### src/rtl/lsu_mem_master.sv
// lsu_mem_master: load/store initiator for the byte-strobed memory port.
// Takes one load/store at a time from execute. It word-aligns the address,
// builds byte strobes, lane-shifts store data, holds the request until ack,
// then sign/zero-extends load data.
// Optional: define LSU_TIMEOUT_EN to abort a request with no ack after
// TIMEOUT_CYCLES cycles in ISSUE (done_timeout).
// Ports:
//   clk, rst        : clock, synchronous active-high reset
//   req_*           : core request (valid/ready, we, size, unsigned, adr, wdata)
//   done_*          : completion pulse, load data, error, timeout
//   mem_*           : memory request (r_v/w_v, adr, data, strobe) and
//                     response (resp, ack)
module lsu_mem_master #(
    parameter int xlen           = 32,
    parameter int TIMEOUT_CYCLES = 64
) (
    input  logic            clk,
    input  logic            rst,
    input  logic            req_v,
    output logic            req_ready,
    input  logic            req_we,
    input  logic [1:0]      req_size,
    input  logic            req_unsigned,
    input  logic [xlen-1:0] req_adr,
    input  logic [xlen-1:0] req_wdata,
    output logic            done_v,
    output logic [xlen-1:0] done_rdata,
    output logic            done_err,
    output logic            done_timeout,
    output logic            mem_r_v,
    output logic            mem_w_v,
    output logic [xlen-1:0] mem_adr,
    output logic [xlen-1:0] mem_data,
    output logic [3:0]      mem_strobe,
    input  logic [xlen-1:0] mem_resp,
    input  logic            mem_ack
);

    if (xlen != 32 || TIMEOUT_CYCLES < 1) begin : g_bad_cfg
        $error("lsu_mem_master: unsupported configuration");
    end

    typedef enum logic [1:0] {IDLE, ISSUE, DONE} state_t;

    state_t          state;
    logic            we_q;
    logic [1:0]      size_q;
    logic            uns_q;
    logic [1:0]      lane_q;

    logic            illegal;
    logic [3:0]      strobe_n;
    logic [xlen-1:0] sh;
    logic [xlen-1:0] ext;

`ifdef LSU_TIMEOUT_EN
    localparam int CW = $clog2(TIMEOUT_CYCLES + 1);
    logic [CW-1:0] cnt;
`else
    assign done_timeout = 1'b0;
`endif

    // Request legality and strobe, decoded from the live request inputs.
    always_comb begin
        illegal  = 1'b0;
        strobe_n = 4'b0000;
        case (req_size)
            2'd0: strobe_n = 4'b0001 << req_adr[1:0];
            2'd1: begin
                strobe_n = 4'b0011 << req_adr[1:0];
                illegal  = req_adr[0];
            end
            2'd2: begin
                strobe_n = 4'b1111;
                illegal  = |req_adr[1:0];
            end
            default: illegal = 1'b1;
        endcase
    end

    // Load extract from the latched lane/size/sign of the request in flight.
    always_comb begin
        sh  = mem_resp >> {lane_q, 3'b000};
        ext = sh;
        case (size_q)
            2'd0: ext = {{(xlen-8){sh[7] & ~uns_q}}, sh[7:0]};
            2'd1: ext = {{(xlen-16){sh[15] & ~uns_q}}, sh[15:0]};
            default: ext = sh;
        endcase
    end

    always_ff @(posedge clk) begin
        if (rst) begin
            state      <= IDLE;
            req_ready  <= 1'b0;
            done_v     <= 1'b0;
            done_rdata <= '0;
            done_err   <= 1'b0;
            mem_r_v    <= 1'b0;
            mem_w_v    <= 1'b0;
            mem_adr    <= '0;
            mem_data   <= '0;
            mem_strobe <= 4'b0000;
            we_q       <= 1'b0;
            size_q     <= 2'd0;
            uns_q      <= 1'b0;
            lane_q     <= 2'd0;
`ifdef LSU_TIMEOUT_EN
            cnt          <= '0;
            done_timeout <= 1'b0;
`endif
        end else begin
            done_v     <= 1'b0;
            done_err   <= 1'b0;
            done_rdata <= '0;
`ifdef LSU_TIMEOUT_EN
            done_timeout <= 1'b0;
`endif
            unique case (state)
                IDLE: begin
                    req_ready <= 1'b1;
                    if (req_v && req_ready) begin
                        req_ready <= 1'b0;
                        we_q      <= req_we;
                        size_q    <= req_size;
                        uns_q     <= req_unsigned;
                        lane_q    <= req_adr[1:0];
                        if (illegal) begin
                            state    <= DONE;
                            done_v   <= 1'b1;
                            done_err <= 1'b1;
                        end else begin
                            state      <= ISSUE;
                            mem_r_v    <= !req_we;
                            mem_w_v    <= req_we;
                            mem_adr    <= {req_adr[xlen-1:2], 2'b00};
                            mem_data   <= req_wdata << {req_adr[1:0], 3'b000};
                            mem_strobe <= strobe_n;
`ifdef LSU_TIMEOUT_EN
                            cnt        <= '0;
`endif
                        end
                    end
                end
                ISSUE: begin
                    if (mem_ack) begin
                        mem_r_v    <= 1'b0;
                        mem_w_v    <= 1'b0;
                        state      <= DONE;
                        done_v     <= 1'b1;
                        done_rdata <= we_q ? '0 : ext;
                    end
`ifdef LSU_TIMEOUT_EN
                    else if (cnt == CW'(TIMEOUT_CYCLES - 1)) begin
                        mem_r_v      <= 1'b0;
                        mem_w_v      <= 1'b0;
                        state        <= DONE;
                        done_v       <= 1'b1;
                        done_timeout <= 1'b1;
                    end else begin
                        cnt <= cnt + 1'b1;
                    end
`endif
                end
                DONE: begin
                    state     <= IDLE;
                    req_ready <= 1'b1;
                end
                default: state <= IDLE;
            endcase
        end
    end

endmodule

### config.mk
export PLATFORM = ihp-sg13g2
export DESIGN_NAME = lsu_mem_master
export DESIGN_NICKNAME = d
export VERILOG_FILES = /design/src/rtl/lsu_mem_master.sv
export SDC_FILE = /design/constraint.sdc
export NUM_CORES = 1
export LEC_CHECK = 0
export ABC_AREA = 0
export BUFFER_PORTS_ARGS = -buffer_cell sg13g2_buf_4
export CORE_MARGIN = 20
export CORE_UTILIZATION = 53
export CTS_BUF_LIST = sg13g2_buf_4
export CTS_CLUSTER_DIAMETER = 120
export CTS_CLUSTER_SIZE = 7
export DETAILED_ROUTE_END_ITERATION = 16
export PLACE_DENSITY = 0.85
export SYNTH_ARGS = -nofsm -noshare
export SYNTH_HDL_FRONTEND = slang
export SYNTH_SLANG_ARGS = --single-unit
### constraint.sdc
create_clock -name clk -period 1.1 [get_ports clk]
set_input_delay 0.055 -clock clk [delete_from_list [all_inputs] [get_ports clk]]
set_output_delay 0.055 -clock clk [all_outputs]
set_load 0.005 [all_outputs]
---- After elaboration in Yosys (flattened, before gate mapping) ----
Cells that the tools add are included.
cells by class
  eq/ne operators ......................... 8
  shift operators ......................... 4
  muxes and demuxes ....................... 20
  bitwise logic cells ..................... 7
  reductions and logical operators ........ 14
operators by type and width
  kind                                             number
  case mux 32 bit (2 select lines)                 1
  << shifter 32 x 5 -> 32 bit                      1
  right shift 32 x 5 -> 32 bit                     1
  case mux 4 bit (3 select lines)                  1
  2-to-1 mux 1 bit                                 9
  case mux 1 bit (2 select lines)                  4
  == test 2 x 1 -> 1 bit, second input constant    3
  zero test 2 bit                                  3
  2-to-1 mux 2 bit                                 3
  != test 2 bit, second input constant             3
  NOT 1 bit                                        5
  == test 2 bit, second input constant             2
  case mux 2 bit (2 select lines)                  1
  AND reduction 2 bit                              2
  AND reduction 4 bit                              1
  nonzero test 2 bit                               2
  OR reduction 2 bit                               2
  OR reduction 4 bit                               1
  << shifter 1 x 2 -> 4 bit, first input constant  1
  << shifter 2 x 2 -> 4 bit, first input constant  1
  case mux 1 bit (3 select lines)                  1
  AND reduction 3 bit                              1
  bitwise AND 1 bit                                2
  logical AND 1 bit                                1
  zero test 1 bit                                  1
storage, ports and cells
  bits in registers ....................... 111
  input bits .............................. 104
  output and inout port bits .............. 106
  word-level logic and storage cells ...... 67

---- Logic depth before layout (Yosys ltp) ----
Gate-level depths: netlist of the first run.
  depth after elaboration ................. 5
  gate-level depth with buffers ........... 8
  depth with buffers taken out ............ 4

---- Worst setup path after synthesis of the first run ----
Ideal clock, no wire load.
  kind .................................... reg-to-reg
  start ................................... reg size_q[0]
  end ..................................... reg done_rdata[16]
  setup time .............................. 0.122 ns
  arrival time ............................ 0.836 ns
  required time ........................... 0.978 ns
  path slack .............................. 0.142 ns
  cell stages (with the launch flop) ...... 8
  buffers on the path ..................... 3
  period minus slack after synthesis ...... 0.958 ns
  path through ............................ dfrbpq_1 -> buf_4 -> mux2_1 -> nor3_1 -> or2_1 -> buf_4 -> buf_4 -> o21ai_1
between the ends
  longest elaborated chain between the ends .. 2
  elaborated cells on any way between the ends .. 3
  classes of those cells .................. eq/ne (1); mux (1); reduce/logical (1)
ends and longest elaborated chain
  item                                                              RTL line  source
  start, declared                                                   47        logic [1:0] size_q;
  start signal, assigned                                            125       size_q <= req_size;
  == test 2 x 1 -> 1 bit / zero test 2 bit (equally long branches)  85        case (size_q)
  case mux 32 bit (2 select lines) (*)                              85
  end signal, assigned                                              151       done_rdata <= we_q ? '0 : ext;
  end, declared                                                     27        output logic [xlen-1:0] done_rdata,
Mark *: on every way between the ends. The rest lies on a longest branch, timed or not.
A chain may end at the register's enable or synchronous reset.

---- Worst setup path in the final report of the first run ----
  start ................................... in mem_ack
  end ..................................... reg done_rdata[26]
between the ends
  longest elaborated chain between the ends .. 2
ends and longest elaborated chain
  item                          RTL line  source
  start, declared               36        input logic mem_ack
  NOT 1 bit (no line)           n/a
  OR reduction 4 bit (no line)  n/a
No other way between the ends.

==> metrics.md, run 1 <==
| Metric | Value |
|---|---|
| Status | `finished, violations left` |
| Failing checks | `max-fanout violations, negative setup slack` |
| Min-Delay Path Class | `in -> reg` |
| Top-count cell post-synth | `dfrbpq_1` |
| Synth Cell Area | `10,600 um^2` |
| Final hold violations | `0` |
| Skew final | `0.00812 ns` |
| CTS clk-pin slew, worst paths | `0.05 ns` |
| Die Wd | `182 um` |
| Worst Setup EP | `done_rdata[26]` |
| Metal2 WL | `16.9 mm` |
| Final Util | `0.828` |
| Post-route ant nets | `0` |
| Worst Setup End Kind | `flop` |
| Top cell by count, worst path | `buf_2` |
| F_max | `0.831 GHz` |
| R2r startpoint | `state[1]` |
| Metal3 wire length | `12.6 mm` |
| RSZ-0062 raised after global routing | `true` |
| Iteration-0 DRC Markers | `458` |
| CTS buffer count | `17` |
| Critical path type | `in -> reg` |
| Mapped Cells | `593` |
| DR WL/cell | `31.4 um` |
| Maximum vdd drop | `7.37 mV` |
| Slowest CP cell | `dlygate4sd3_1` |
| Layout Nets | `1,122` |
| Die H | `182 um` |
| Sequential area share after synthesis | `0.511` |
| Ratio of cells with drive above 1 in the final layout | `0.294` |
| Initial Util | `0.554` |
| First-pass GRT wire length | `45.0 mm` |
| Vias in the first global route | `6,002` |
| Non-filler cells, final | `1,017` |
| Final wirelength | `31.9 mm` |
| CTS root buffer | `buf_4` |
| Fin worst setup slack | `-0.104 ns` |
| Placed Instances | `939` |
| Synth top area share | `0.511` |
| Data required, critical path | `1.26 ns` |
| Top fanout value on the critical path | `8` |
| Max-fanout violation count | `1` |
| FP Rows | `36` |
| Sink Count | `111` |
| Family with the most delay on the worst path | `buffers and inverters` |
| # Taps | `0` |
| Residual DRC | `0` |
| Period utilization | `1.09` |
| Worst reg-to-reg path cell count | `6` |
| Top cells by area, synth | `dfrbpq_1 (51%), mux2_1 (9.6%), a21oi_1 (6.7%), o21ai_1 (6.4%), nand3_1 (3.4%)` |
| Leading area contributor after synthesis | `dfrbpq_1` |
| Port bufs | `206` |
| Hold Path Depth | `4` |
| Grt ovf | `0` |
| IO Count | `210` |
| H-tree Lvls | `4` |
| Commonest cells post-synth | `dfrbpq_1 (111), a21oi_1 (78), o21ai_1 (75), mux2_1 (56), nand3_1 (40)` |
| Die ar. | `33,000 um^2` |
| Clk Latency, worst-skew pair | `0.31 ns` |
| Core area | `19,200 um^2` |
| Final Setup Violations | `25` |
| # fillers | `668` |
| Slew @ Worst Pin | `0.290 ns` |
| Slew Limit Fails | `0` |
| Post-route setup TNS | `-0.933 ns` |
| Total track usage | `0.121` |
| Max_cap viols | `0` |
| Yosys reg bits | `111` |
| Yosys synthesis warning count | `1` |
| CP cell instances | `dlygate4sd3_1, buf_4, nand3b_1, buf_2, nor4_2, buf_2, nand2_1, o21ai_1` |
| Metal4 wire length | `2.31 mm` |
| GPL Wtd Cong | `0.625` |
| Ys flop type | `dfrbpq_1` |
| Largest net degree at the start of global routing | `17` |
| Leak | `0.361 uW` |
| WP data arrival | `1.37 ns` |
| Via count | `6,234` |
| Initial antenna violation count | `0` |
| Worst path depth | `8` |
| Normalized max-slew margin | `0.884` |
| Largest stage delay, worst path | `0.37 ns` |
| ANT cells | `0` |
| Worst r2r dst | `done_rdata[26]` |
| CP Launch Type | `primary input` |
| Buf/Inv on CP | `4` |
| Cell Pwr Density | `524 nW/um^2` |
| First-pass iteration count of the detailed router | `5` |
| FF-to-FF setup slack | `-0.09 ns` |
| Post-DP HPWL | `22.9 mm` |
| Final worst path period need | `1.20 ns` |
| Crit. Startpoint | `mem_ack` |
| Synth unique cells | `35` |
| Syn-to-layout area delta | `49.6%` |
| TritonCTS clock tree | `done` |
| Synth Area per Inst | `17.9 um^2` |
| Via/cell ratio | `6.13` |
| Clock Path Buffers | `2` |
-- routing by layer --
layer | track usage | part of all wire
Metal2 | 0.328 | 0.53
Metal5 | 0 | 0.0013
Metal3 | 0.169 | 0.40
Metal4 | 0.00514 | 0.072
-- flip-flops by register name (all words and copies together), names as in the netlist --
| register | flops |
|---|---|
| req_ready | 1 |
| done_err | 1 |
| mem_data | 32 |
| done_v | 1 |
| done_rdata | 32 |
| lane_q | 2 |
| we_q | 1 |
| mem_r_v | 1 |
| state | 2 |
| mem_w_v | 1 |
| size_q | 2 |
| mem_adr | 30 |
| uns_q | 1 |
| mem_strobe | 4 |
-- worst register-to-register path, stage by stage (launching register included) --
cell      delay [ns]
dfrbpq_2        0.20
nand3b_1        0.21
buf_2           0.15
nor4_2          0.14
buf_2           0.17
nand2_1         0.11
o21ai_1         0.07
-- what timing repair did --
item,4_1_cts,5_1_grt
setup endpoints to repair,10,101
gates resized for setup,3,43
hold buffers,52,0
cloned,0,0
hold endpoints to repair,56,0
pin swaps,1,26
setup buffers,0,8
-- area by class of cell --
class	count	area [um^2]	share of cell area
Inverter	4	32.7	0.00205
Clock inverter	1	5.44	0.000342
Timing Repair Buffer	364	5010	0.315
Sequential cell	111	5440	0.342
Clock buffer	17	247	0.0155
Multi-Input combinational cell	406	4340	0.273
Tie cell	114	827	0.0520
-- report_power, final --
group	internal, uW	switching (uW)
sequential	5560	50.8
combinational	695	593
clock	570	867
-- worst min-delay path by stage --
stage | from | endpoint | slack [ns]
6_report | mem_resp[6] | done_rdata[6] | 0.06
3_3_place_gp | rst | mem_adr[20] | 0.22
4_1_cts | mem_resp[6] | done_rdata[6] | 0.04
5_1_grt | req_size[1] | mem_strobe[1] | 0.03
2_1_floorplan | mem_resp[24] | done_rdata[24] | 0.15
3_5_place_dp | rst | mem_adr[17] | 0.22
-- logic make-up after synthesis --
family                 Yosys count  share of synthesized area
DFF                            111                      0.511
muxes                           57                     0.0991
AOI/OAI and AO/OA              173                      0.154
other                            2                    0.00137
and+or+nand+nor                176                      0.152
buffers and inverters           74                     0.0817
-- placed cells by master (no fill, tap or decap), types with 31 or more instances in the layout --
| cell type | netlist | final |
|---|---|---|
| buf_4 | 23 | 233 |
| tiehi | 1 | 111 |
| dfrbpq_1 | 111 | 108 |
| o21ai_1 | 75 | 75 |
| a21oi_1 | 78 | 75 |
| mux2_1 | 56 | 56 |
| dlygate4sd3_1 | 0 | 52 |
| buf_1 | 18 | 51 |
| nand3_1 | 40 | 40 |
| nand2_1 | 31 | 31 |
-- per-stage QoR --
step	setup slack, ns	hold WS [ns]	power [uW]	area [um^2]
2_1_floorplan	0.142	0.151	6260	11400
3_3_place_gp	0.0581	0.224	6720	14500
3_5_place_dp	-0.0946	0.223	6750	14600
4_1_cts	0.0100	0.0444	8220	15700
5_1_grt	-0.126	0.0283	8590	15900
6_report	-0.104	0.0558	8340	15900
(Power assumes the default switching activity.)
==> run 2: changes to the inputs <==
BUFFER_PORTS_ARGS = unset   (was -buffer_cell sg13g2_buf_4)
CORE_MARGIN = 30   (was 20)
CORE_UTILIZATION = 60   (was 53)
DONT_BUFFER_PORTS = 1   (was unset)
PLACE_DENSITY = 0.81   (was 0.85)
==> metrics.md, run 2 (synthesis gave the netlist of run 1 again) <==
| Metric | Value |
|---|---|
| Via/cell ratio | `6.43` |
| Max_cap viols | `0` |
| Maximum vdd drop | `3.96 mV` |
| Sink Count | `111` |
| Final Util | `0.749` |
| DR WL/cell | `36.0 um` |
| Final worst path period need | `1.13 ns` |
| Die H | `193 um` |
| FP Rows | `35` |
| Largest net degree at the start of global routing | `81` |
| Vias in the first global route | `4,828` |
| WP data arrival | `1.29 ns` |
| Die Wd | `193 um` |
| Via count | `5,303` |
| Data required, critical path | `1.26 ns` |
| Setup WS pre-CTS | `-0.00192 ns` |
| Most frequent cells in the layout | `tiehi (111), dfrbpq_1 (109), dlygate4sd3_1 (79)` |
| Iteration-0 DRC Markers | `431` |
| Clk Latency, worst-skew pair | `0.30 ns` |
| Die ar. | `37,300 um^2` |
| Post-route ant nets | `0` |
| Ratio of cells with drive above 1 in the final layout | `0.0861` |
| Initial antenna violation count | `0` |
| CTS root buffer | `buf_4` |
| Residual DRC | `0` |
| Normalized max-slew margin | `0.898` |
| Initial Util | `0.607` |
| Worst Setup End Kind | `flop` |
| Grt ovf | `0` |
| Post-DP HPWL | `21.8 mm` |
| Slew Limit Fails | `0` |
| Final hold violations | `0` |
| Failing checks | `max-fanout violations, negative setup slack` |
| F_max | `0.889 GHz` |
| Port bufs | `0` |
| Fin worst setup slack | `-0.0250 ns` |
| Min-Delay Path Class | `in -> reg` |
| Max-fanout violation count | `2` |
| TritonCTS clock tree | `done` |
| Leak | `0.369 uW` |
| Final Cell Area | `13,100 um^2` |
| First-pass GRT wire length | `39.2 mm` |
| IO Count | `210` |
| Layout Nets | `930` |
| Biggest regs | `done_rdata (32), mem_data (32), mem_adr (30)` |
| Total track usage | `0.0977` |
| Critical path type | `reg -> reg` |
| Syn-to-layout area delta | `23.5%` |
| Slew @ Worst Pin | `0.255 ns` |
| Cell Pwr Density | `609 nW/um^2` |
| Period utilization | `1.02` |
| ANT cells | `0` |
| CTS clk-pin slew, worst paths | `0.06 ns` |
| H-tree Lvls | `4` |
| Core area | `17,500 um^2` |
| Top fanout value on the critical path | `7` |
| Final wirelength | `29.7 mm` |
| CP Launch Type | `flop` |
| Final Setup Violations | `1` |
| Placed inst area | `11,400 um^2` |
| CTS buffer count | `17` |
| Clock Path Buffers | `2` |
| # Taps | `0` |
| Most common cell after layout, fill and taps aside | `tiehi` |
| First-pass iteration count of the detailed router | `5` |
| Status | `finished, violations left` |
| Skew final | `0.00804 ns` |
| GPL Wtd Cong | `0.587` |
run 2: changes by cell type in the layout (fill, tap and decap cells not counted), moves of 2 or more:
cell and change:
a21oi_1 +3, a21oi_2 -3, buf_1 +2, buf_2 -5, buf_4 -211, buf_8 -6
dlygate4sd3_1 +27
run 2: where the power goes:
| group | total, uW | internal, uW | switching [uW] |
|---|---|---|---|
| Sequential | 5630 | 5560 | 65.5 |
| Clock | 1440 | 570 | 865 |
| Combinational | 933 | 465 | 469 |
run 2: layer usage:
| layer | vias to the layer above | part of all wire | track usage | wire, um |
|---|---|---|---|---|
| Metal5 | - | 0.00057 | 0 | 17 |
| Metal4 | 5 | 0.041 | 0.00168 | 1220 |
| Metal3 | 216 | 0.40 | 0.141 | 12000 |
| Metal2 | 2523 | 0.55 | 0.261 | 16500 |
| Metal1 | 2559 | - | - | - |
run 2: per-stage QoR:
step                instances  TNS [ns]  power, uW  hold WS, ns
global placement          720         0       6340        0.145
detailed placement        720  -0.00192       6370        0.145
floorplan                 705         0       6260        0.151
finish                    825   -0.0250       8000       0.0162
CTS                       787         0       7870       -0.181
global route              825    -0.226       8220     -0.00117
run 2: final cells by class:
type	instances	area [um^2]
fill	721	4400
multi-input combinational	406	4320
tie	114	827
sequential	111	5440
timing repair buffer	172	2260
clock buffer	17	247
clock inverter	1	5.44
inverter	4	27.2
run 2: path summary, 6_finish.rpt:
| path | cells after the start | from | slack, ns | end |
|---|---|---|---|---|
| max reg2reg | 7 | state[0] | -0.03 | mem_adr[16] |
| min | 3 | req_size[1] | 0.02 | mem_strobe[2] |
| min reg2reg | 2 | we_q | 0.32 | we_q |
| max | 7 | state[0] | -0.03 | mem_adr[16] |
run 2: critical path: stages, from the launching register on:
cell	delay [ns]
dfrbpq_1	0.19
inv_1	0.06
nand4_1	0.15
buf_2	0.14
buf_8	0.09
buf_2	0.08
o21ai_1	0.14
a21oi_1	0.12
run 2: what timing repair did:
item	CTS	global route
gates resized for setup	3	20
hold buffers	49	31
pin swaps	0	13
setup buffers	0	7
endpoints found under the setup margin	8	81
endpoints found under the hold margin	110	79
